[config.mk]
export PLATFORM = ihp-sg13g2
export DESIGN_NAME = icache_direct
export DESIGN_NICKNAME = d
export VERILOG_FILES = /design/src/rtl/icache_direct.sv
export SDC_FILE = /design/constraint.sdc
export NUM_CORES = 1
export LEC_CHECK = 0
export ABC_CLOCK_PERIOD_IN_PS = 2600
export BUFFER_PORTS_ARGS = -buffer_cell sg13g2_buf_2
export CORE_UTILIZATION = 30
export CTS_CLUSTER_SIZE = 6
export DETAILED_ROUTE_END_ITERATION = 8
export GPL_TIMING_DRIVEN = 0
export SLEW_MARGIN = 10
export SYNTH_ARGS = -nofsm -noshare
export SYNTH_HDL_FRONTEND = slang
export SYNTH_SLANG_ARGS = --single-unit
[constraint.sdc]
create_clock -name CLK -period 2.6 [get_ports CLK]
set_input_delay 0.13 -clock CLK [delete_from_list [all_inputs] [get_ports CLK]]
set_output_delay 0.13 -clock CLK [all_outputs]
set_load 0.05 [all_outputs]
[src/rtl/icache_direct.sv]
// rtl/icache_direct.sv - direct-mapped read-only instruction cache with single-word miss fill
module icache_direct #(
    parameter int SETS = 16
) (
    input  logic        CLK,
    input  logic        RST,
    input  logic        imemREN,
    input  logic [31:0] imemaddr,
    output logic        ihit,
    output logic [31:0] imemload,
    output logic        iREN,
    output logic [31:0] iaddr,
    input  logic        iwait,
    input  logic [31:0] iload,
    input  logic        flush,
    output logic [31:0] hit_count
);

    localparam int IDX_W = $clog2(SETS);
    localparam int TAG_W = 30 - IDX_W;

    typedef enum logic {
        IDLE,
        FETCH
    } state_t;

    state_t            state_q, state_d;
    logic [31:0]       miss_addr_q, miss_addr_d;
    logic              flush_pending_q, flush_pending_d;
    logic [31:0]       hit_count_q, hit_count_d;
    logic [SETS-1:0]   valid_q, valid_d;
    logic              iren_q, iren_d;
    logic [31:0]       iaddr_q, iaddr_d;

    logic [TAG_W-1:0]  tag_q  [SETS];
    logic [31:0]       data_q [SETS];

    logic [IDX_W-1:0]  req_idx;
    logic [TAG_W-1:0]  req_tag;
    logic [IDX_W-1:0]  fill_idx;
    logic              hit;
    logic              fill_we;
    logic              unused_offset;

    assign req_idx       = imemaddr[IDX_W+1:2];
    assign req_tag       = imemaddr[31:IDX_W+2];
    assign fill_idx      = miss_addr_q[IDX_W+1:2];
    assign unused_offset = ^imemaddr[1:0];

    // Hit lookup is purely combinational so a hit costs no extra cycle; FETCH never reports a hit
    always_comb begin
        hit     = (state_q == IDLE) && imemREN && valid_q[req_idx] && (tag_q[req_idx] == req_tag);
        fill_we = (state_q == FETCH) && !iwait;
    end

    assign ihit      = hit;
    assign imemload  = hit ? data_q[req_idx] : 32'h0;
    assign iREN      = iren_q;
    assign iaddr     = iaddr_q;
    assign hit_count = hit_count_q;

    // Next-state logic: miss capture, fill completion, and deferred flush after an in-flight fill
    always_comb begin
        state_d         = state_q;
        miss_addr_d     = miss_addr_q;
        flush_pending_d = flush_pending_q;
        valid_d         = valid_q;
        hit_count_d     = hit_count_q + 32'(hit);
        case (state_q)
            IDLE: begin
                if (imemREN && !hit) begin
                    state_d     = FETCH;
                    miss_addr_d = {imemaddr[31:2], 2'b00};
                end
                if (flush || flush_pending_q) begin
                    valid_d         = '0;
                    flush_pending_d = 1'b0;
                end
            end
            FETCH: begin
                if (flush) begin
                    flush_pending_d = 1'b1;
                end
                if (!iwait) begin
                    state_d           = IDLE;
                    valid_d[fill_idx] = 1'b1;
                end
            end
            default: state_d = IDLE;
        endcase
        iren_d  = (state_d == FETCH);
        iaddr_d = (state_d == FETCH) ? miss_addr_d : 32'h0;
    end

    // Control state and registered memory-side outputs
    always_ff @(posedge CLK) begin
        if (RST) begin
            state_q         <= IDLE;
            miss_addr_q     <= 32'h0;
            flush_pending_q <= 1'b0;
            hit_count_q     <= 32'h0;
            valid_q         <= '0;
            iren_q          <= 1'b0;
            iaddr_q         <= 32'h0;
        end else begin
            state_q         <= state_d;
            miss_addr_q     <= miss_addr_d;
            flush_pending_q <= flush_pending_d;
            hit_count_q     <= hit_count_d;
            valid_q         <= valid_d;
            iren_q          <= iren_d;
            iaddr_q         <= iaddr_d;
        end
    end

    // Tag and data arrays; only a completing fill writes them, one frame per cycle
    always_ff @(posedge CLK) begin
        if (fill_we && !RST) begin
            tag_q[fill_idx]  <= miss_addr_q[31:IDX_W+2];
            data_q[fill_idx] <= iload;
        end
    end

endmodule
==> results.txt, run 1 <==
Stages on the worst setup path -> 13
Hold path depth -> 3
Routed Antenna Nets -> 0
Sequential area share after synthesis -> 57.2%
CP Buf/Inv Count -> 11
Cell class contributing the biggest share of worst-path delay -> buffers and inverters
Final min period -> 2640 ps
TritonCTS buffer count -> 223
Post-synthesis cell count -> 3302
Final max-slew violation count -> 0
Vias per cell -> 6.00
Largest net degree at the start of global routing -> 17
Total gr overflow -> 0
ANT cells -> 0
Synth Cell Area -> 0.0892 mm²
Failing checks -> fanout limit, setup timing
WL/cell -> 40.7 µm
Worst-Skew Late Latency -> 430 ps
Synth top area cells -> dfrbpq_1 (57%), mux2_1 (22%), mux4_1 (11%), buf_1 (2.1%), nor2b_1 (1.1%)
Synth top area share -> 57.2%
R2R depth -> 16
Crit-path most repeated cell -> buf_2
Slowest cell on crit path -> mux4_1
FF+latch count, synth -> 1042
Pins over their fanout limit -> 1
Post-Syn Area per Cell -> 27.0 µm²
Total number of vias -> 30.4k
Commonest non-fill, non-tap cell in the layout -> mux2_1
Row cnt -> 143
Max VDD drop -> 0.00645 V
Fmax -> 378 MHz
Nets -> 5114
Critical Path RT -> 2470 ps
Outcome -> finished, violations left
Metal2 wire length -> 98800 µm
Clock sinks -> 1042
Max-cap check violation count -> 0
First-pass GRT wire length -> 291000 µm
Area of the die -> 0.337 mm²
Synth Warn # -> 1
Worst-path cell chain -> buf_2 -> inv_1 -> buf_4 -> buf_4 -> buf_8 -> buf_1 -> buf_2 -> buf_2 -> buf_2 -> buf_2 -> mux4_1 -> nor2b_2 -> buf_8
Area leader, netlist -> dfrbpq_1
Metal3 wire length -> 103000 µm
CP Launch Type -> primary input
Clock Tree Buf Depth -> 4
Final setup viols -> 8
GPL Wtd Cong -> 0.467
Area growth, synth to finish -> 27.2%
Port bufs -> 111
Min-Delay Path Class -> primary input to flip-flop
Final WS setup -> -42.6 ps
Die height -> 580 µm
Post-route DRC -> 0
Pwr dens -> 394 mW/mm²
Share of layout cells above drive strength 1 -> 12.6%
Final WL -> 206000 µm
CTS H-tree depth -> 5
Core area -> 0.294 mm²
HPWL Detailed -> 158000 µm
CP endpoint kind -> output pin
Vias in the first global route -> 33.2k
Critical path's largest stage delay -> 330 ps
Worst-margin pin slew -> 530 ps
CP Class -> primary input to output pin
Final hold slack -> 126 ps
Worst-path clk slew -> 20 ps
Clock Root Buffer -> buf_16
Iteration-0 DRC Markers -> 1434
Critical Path AT -> 2510 ps
Routed length on Metal4 -> 3890 µm
I/O pin count -> 167
Critical Path Fanout Max -> 8
Worst Skew -> 18.8 ps
Commonest non-fill, non-tap cells in the layout -> mux2_1 (1071), tiehi (1042), dfrbpq_1 (1040)
Worst slew margin -> 78.9%
Initial Util -> 30.3%
RSZ-0062 raised after global routing -> yes
Total Power -> 44700 µW
Drt pass-1 iters -> 5
CTS tree -> built
Final hold violations -> 0
Setup TNS -> -171 ps
Initial antenna violation count -> 1
Die width -> 580 µm
Tap Count -> 0
Crit share post-route -> 102%
Synth unique cells -> 35
Leak -> 12.2 µW
GR Util All Layers -> 7.79%
## final timing paths
| path | from | endpoint | slack [ps] |
|---|---|---|---|
| worst max-delay path | imemaddr[5] | imemload[24] | -40 |
| worst min-delay path | imemaddr[28] | iaddr[28] | 130 |
| worst max register to register | tag_q[1][5] | miss_addr_q[29] | 50 |
| worst min register to register | miss_addr_q[0] | iaddr[0] | 270 |
## per-stage QoR
step           utilization, %  cells  worst slack [ps]  instance area, µm²
2_1_floorplan               -   4343               570               96800
5_1_grt                  38.5   5058              -210              114000
3_5_place_dp             33.9   4739             -1840               99900
3_3_place_gp             33.2   4454              -267               97800
6_report                 38.5   5058             -42.6              114000
4_1_cts                  38.4   5049             -78.5              113000
## layer usage
layer | vias to the layer above | GRT usage [%] | part of all wire [%]
Metal1 | 15500 | - | -
Metal2 | 14400 | 16.8 | 48
Metal4 | 15 | 0.190 | 1.9
Metal5 | - | 0.0572 | 0.25
Metal3 | 436 | 14.2 | 50
## tightest hold or removal path, stage by stage
cell and delay (ps):
buf_1 180, nand2_1 80, o21ai_1 110
## synthesized netlist by cell type
cell type,number
mux2_1,1074
dfrbpq_1,1042
mux4_1,261
buf_1,253
nor2b_1,109
nor2_1,96
nand2_1,89
buf_2,76
o21ai_1,42
nor3_1,35
inv_1,27
buf_8,25
xnor2_1,25
a21oi_1,24
buf_4,18
nand4_1,14
and2_1,12
buf_16,12
nor4_1,12
a221oi_1,7
xor2_1,7
a21o_1,5
and3_1,5
nand3_1,5
or2_1,5
and4_1,4
nand2b_1,4
or3_1,4
a22oi_1,2
inv_2,2
nand3b_1,2
a21oi_2,1
nor4_2,1
or4_1,1
tiehi,1
## state kept, by name, summed over array words and instances (netlist names)
name / count
iaddr: 32
flush_pending_q: 1
miss_addr_q: 32
iREN: 1
tag_q: 416
hit_count: 32
data_q: 512
valid_q: 16
## layout make-up
cell class / instances / area [µm²]
plain buffers: 383 / 4130
clock buffers: 237 / 10800
clock inverters: 1 / 7.26
fillers: 17100 / 181000
inverters: 29 / 174
multi-input cells: 1846 / 34200
flip-flops and latches: 1042 / 51100
tie cells: 1042 / 7560
repair buffers: 478 / 5580
## cell families after synthesis
family | count (synthesis) | synth area share [%]
compound gates | 81 | 0.897
xor+xnor | 32 | 0.521
mux | 1335 | 33.0
buf+inv | 413 | 4.57
other cells | 1 | 0.00813
simple gates | 398 | 3.81
flops | 1042 | 57.2
## timing repair
action	in CTS	in global routing
hold endpoints to repair	261	0
gates resized for setup	269	45
hold buffers	60	0
pin swaps	12	12
setup buffers	12	10
setup endpoints to repair	298	240
## where the power goes
| part | total, µW | internal, µW | switching [µW] |
|---|---|---|---|
| sequential | 23200 | 22900 | 272 |
| combinational | 2560 | 1380 | 1180 |
| clock | 19000 | 13200 | 5730 |
(Power assumes the default switching activity.)
==> run 2: changes to the inputs <==
- ABC_CLOCK_PERIOD_IN_PS: 2600 -> 3300
- clock period: 2.6 -> 3.3 ns (I/O delays scaled with it)
==> results.txt, run 2 (synthesized netlist as in run 1, its figures left out) <==
Port bufs -> 111
Commonest non-fill, non-tap cells in the layout -> mux2_1 (1074), dfrbpq_1 (1042), tiehi (1042)
Post-placement cell count -> 4739
Critical Path Fanout Max -> 8
Pins over their fanout limit -> 1
Critical Path RT -> 3610 ps
Drt pass-1 iters -> 5
Worst slew margin -> 77.3%
Clock Tree Buf Depth -> 4
Min-delay src -> iwait
CP endpoint kind -> flip-flop
Reg2Reg Launch Point -> tag_q[1][5]
Tap Count -> 0
Row cnt -> 143
CP Launch Type -> primary input
RSZ-0062 raised after global routing -> no
Min-Delay Path Class -> primary input to flip-flop
Final core utilization -> 37.9%
I/O pin count -> 167
Pwr dens -> 315 mW/mm²
GPL Wtd Cong -> 0.467
Max-cap check violation count -> 0
CTS tree -> built
Worst-Skew Late Latency -> 440 ps
GR Util All Layers -> 7.76%
Core area -> 0.294 mm²
Post-route DRC -> 0
Fmax -> 304 MHz
Final max-slew violation count -> 0
Metal2 wire length -> 99000 µm
TritonCTS buffer count -> 223
Vias per cell -> 6.01
Die height -> 580 µm
Total number of vias -> 30.3k
Total gr overflow -> 0
Leak -> 12.2 µW
CP Class -> primary input to flip-flop
Commonest non-fill, non-tap cell in the layout -> mux2_1
Hold path depth -> 5
Hold Path Sink -> iaddr[3]
Crit share post-route -> 99.6%
Largest net degree at the start of global routing -> 17
Clock sinks -> 1042
Outcome -> finished, violations left
Critical Path AT -> 3590 ps
Dpl ws -> -1170 ps
Final min period -> 3290 ps
Worst-margin pin slew -> 569 ps
Critical path's largest stage delay -> 390 ps
Initial Util -> 30.3%
Routed Antenna Nets -> 0
R2R setup slack -> 210 ps
HPWL Detailed -> 158000 µm
Final WL -> 205000 µm
Most flop-heavy register -> data_q
R2R depth -> 15
Slowest cell on crit path -> a221oi_1
First-pass GRT wire length -> 290000 µm
Worst-path cell chain -> buf_16 -> buf_16 -> buf_2 -> buf_8 -> buf_2 -> mux4_1 -> xnor2_1 -> nand4_1 -> a221oi_1 -> buf_2 -> nand2_1 -> buf_4 -> buf_1 -> o21ai_1 -> buf_8 -> buf_2 -> buf_16 -> buf_1 -> mux2_1
Area of the die -> 0.337 mm²
Iteration-0 DRC Markers -> 1452
Final hold violations -> 0
Routed length on Metal4 -> 3170 µm
FF-to-FF End -> miss_addr_q[25]
Initial antenna violation count -> 2
Nets -> 5094
Vias in the first global route -> 33.1k
CTS H-tree depth -> 5
Failing checks -> fanout limit
Worst-path clk slew -> 20 ps
Worst Skew -> 23.8 ps
Clock Root Buffer -> buf_16
Crit-path most repeated cell -> buf_2
Final setup viols -> 0
Final WS setup -> 14.0 ps
Filler-free cell count of the finished design -> 5039
Max FFs per register -> 512
Area growth, synth to finish -> 25.2%
Max VDD drop -> 0.00508 V
WL/cell -> 40.7 µm
Die width -> 580 µm
Metal3 wire length -> 103000 µm
Share of layout cells above drive strength 1 -> 10.5%
Top flop regs -> data_q (512), tag_q (416)
-- run 2: changes by cell type in the layout (fill, tap and decap cells not counted), moves of 15 or more --
cell,delta
buf_2,+27
buf_16,-15
buf_1,+43
buf_8,-43
nor2b_1,+33
buf_4,-31
nor2b_2,-33
-- run 2: repair_timing --
action,4_1_cts,5_1_grt
gates resized for setup,41,14
endpoints found under the hold margin,241,0
hold buffers,59,0
setup buffers,2,0
setup endpoints to repair,98,54
gates cloned,0,0
pin swaps,2,1
-- run 2: how the worst max path moves through the flow --
stage,slack [ps],to,depth (start not counted),from
global route,3,miss_addr_q[2],19,imemaddr[2]
detailed placement,-1170,miss_addr_q[25],21,imemaddr[3]
CTS,10,imemload[21],17,imemaddr[2]
finish,10,miss_addr_q[25],19,imemaddr[2]
floorplan,1270,hit_count[28],13,hit_count[0]
global placement,360,imemload[0],12,imemaddr[3]
-- run 2: power by group --
part           switching (µW)  total [µW]  internal [µW]
Combinational             923        1970           1050
Clock                    4520       15000          10400
Sequential                214       18300          18000
Total                    5660       35200          29500
-- run 2: final cells by class --
class / count / area (µm²)
Buffer: 384 / 3930
Multi-Input combinational cell: 1846 / 34100
Antenna cell: 1 / 5.44
Sequential cell: 1042 / 51000
Fill cell: 17300 / 183000
Timing Repair Buffer: 457 / 4180
Clock inverter: 1 / 7.26
Tie cell: 1042 / 7560
Inverter: 29 / 161
Clock buffer: 237 / 10800
-- run 2: routing by layer --
metal	part of all wire (%)	global-route usage (%)	up-vias
Metal5	0.24	0.0291	-
Metal4	1.5	0.152	34
Metal3	50	14.2	404
Metal2	48	16.8	14400
Metal1	-	-	15500
-- run 2: per-stage QoR --
stage	hold WS (ps)	instance area, µm²	setup TNS (ps)	power, µW
2_1_floorplan	253	96800	0	19700
3_3_place_gp	266	97800	0	20100
3_5_place_dp	266	99900	-105940	20300
4_1_cts	56.5	112000	0	35200
5_1_grt	41.0	112000	0	35900
6_report	158	112000	0	35200
-- run 2: worst max-delay path, delay by kind of cell --
kind,cells,cell delay (ps)
and+or+nand+nor,2,280
buffers and inverters,12,1920
xor gates and xnor gates,1,190
AOI/OAI and AO/OA,2,560
muxes,2,470
==> run 3: changes to the inputs <==
- PLACE_DENSITY_LB_ADDON: default -> 0.05
==> results.txt, run 3 (synthesized netlist as in run 1, its figures left out) <==
Final hold violations -> 0
Hold path depth -> 3
Total gr overflow -> 0
Worst Skew -> 19.6 ps
Routed Antenna Nets -> 0
Critical Path RT -> 3610 ps
Largest net degree at the start of global routing -> 17
Final hold slack -> 142 ps
Die height -> 580 µm
FF-to-FF End -> miss_addr_q[7]
HPWL Detailed -> 183000 µm
Fmax -> 315 MHz
Critical Path Fanout Max -> 8
Metal4 Use GR -> 0%
Pwr dens -> 316 mW/mm²
Tap Count -> 0
First-pass GRT wire length -> 319000 µm
Setup TNS -> 0 ps
Final min period -> 3170 ps
Slowest cell on crit path -> buf_1
Worst-path cell chain -> buf_16 -> buf_8 -> buf_1 -> mux4_1 -> mux4_1 -> xnor2_1 -> buf_2 -> o21ai_1 -> nor4_1 -> nand4_1 -> buf_4 -> o21ai_1 -> buf_8 -> buf_4 -> buf_16 -> buf_1 -> mux2_1
Iteration-0 DRC Markers -> 1113
Outcome -> finished, violations left
GR Util All Layers -> 8.95%
Vias per cell -> 5.88
Initial Util -> 30.3%
CP endpoint kind -> flip-flop
Final max-slew violation count -> 0
Area growth, synth to finish -> 25.4%
Reg2Reg Launch Point -> tag_q[7][5]
Worst-Skew Late Latency -> 440 ps
Clock sinks -> 1042
GRT Metal2 Usage -> 20.3%
Commonest non-fill, non-tap cells in the layout -> mux2_1 (1072), dfrbpq_1 (1042), tiehi (1042)
Port bufs -> 111
Max VDD drop -> 0.00777 V
Gr busiest metal -> Metal2
Vias in the first global route -> 32.8k
Commonest non-fill, non-tap cell in the layout -> mux2_1
R2R depth -> 15
R2R setup slack -> 220 ps
Initial antenna violation count -> 14
CTS tree -> built
Min-Delay Path Class -> primary input to flip-flop
Total Power -> 35400 µW
Metal3 Resource Use GR -> 15.8%
WL/cell -> 46.8 µm
Most flop-heavy register -> data_q
Critical Path AT -> 3480 ps
CP Class -> primary input to flip-flop
Leak -> 12.2 µW
Final WL -> 236000 µm
Drt pass-1 iters -> 4
Worst-path clk slew -> 20 ps
I/O pin count -> 167
Worst-margin pin slew -> 616 ps
Post-route DRC -> 0
Max-cap check violation count -> 0
Hold Path Sink -> iaddr[27]
Crit share post-route -> 96.2%
Min-delay src -> imemaddr[27]
Pins over their fanout limit -> 1
Clock Root Buffer -> buf_16
CTS H-tree depth -> 5
Final setup viols -> 0
CP Launch Type -> primary input
Die width -> 580 µm
Core area -> 0.294 mm²
Area of the die -> 0.337 mm²
TritonCTS buffer count -> 223
Share of layout cells above drive strength 1 -> 10.9%
Row cnt -> 143
Nets -> 5093
Top flop regs -> data_q (512), tag_q (416)
RSZ-0062 raised after global routing -> no
Failing checks -> fanout limit
Worst slew margin -> 75.5%
Critical path's largest stage delay -> 470 ps
Total number of vias -> 29.6k
ANT cells -> 0
Clock Tree Buf Depth -> 4
GPL Wtd Cong -> 0.453
Max FFs per register -> 512
[run 3: timing repair]
action                     CTS  global route
setup buffers                3             1
hold buffers                56             0
hold endpoints to repair   247             0
gates resized for setup     71            24
setup endpoints to repair  116            43
pin swaps                    2             3
[run 3: power by group]
part | internal [µW] | switching [µW] | total [µW]
clock network | 10400 | 4690 | 15100
logic | 1050 | 937 | 1990
registers | 18000 | 202 | 18200
[run 3: layer usage]
metal	part of all wire (%)	routed length, µm	up-vias
Metal1	-	-	15500
Metal2	51	120000	14000
Metal3	48	114000	195
Metal4	0.68	1610	0
Metal5	0	0	-
[run 3: area by class of cell]
type,instances,area (µm²)
Sequential cell,1042,51000
Multi-Input combinational cell,1846,34100
Buffer,384,3920
Clock buffer,237,10800
Tie cell,1042,7560
Fill cell,17600,183000
Timing Repair Buffer,456,4290
Inverter,29,161
Clock inverter,1,7.26
[run 3: metrics by stage]
stage	utilization (%)	std cells	setup WS (ps)	cell area, µm²
2_1_floorplan	-	4343	1270	96800
3_3_place_gp	33.2	4454	-195	97800
3_5_place_dp	33.9	4739	-1430	99900
4_1_cts	37.9	5036	8.64	112000
5_1_grt	38.0	5037	6.96	112000
6_report	38.0	5037	126	112000
[run 3: worst max-delay path, delay by kind of cell]
kind / cells / cell delay, ps
buffers and inverters: 9 / 1560
AOI/OAI and AO/OA: 2 / 250
xor gates and xnor gates: 1 / 100
and+or+nand+nor: 2 / 520
muxes: 3 / 870
[run 3: worst max-delay path by stage]
stage                      start              end  slack (ps)  cells past startpoint
floorplan           hit_count[0]    hit_count[28]        1270                     13
global placement     imemaddr[2]     imemload[27]        -190                     10
detailed placement   imemaddr[2]  miss_addr_q[27]       -1430                     18
CTS                  imemaddr[3]     imemload[19]           9                     18
finish               imemaddr[4]   miss_addr_q[7]         130                     17
global route        tag_q[6][17]  miss_addr_q[10]           7                     15
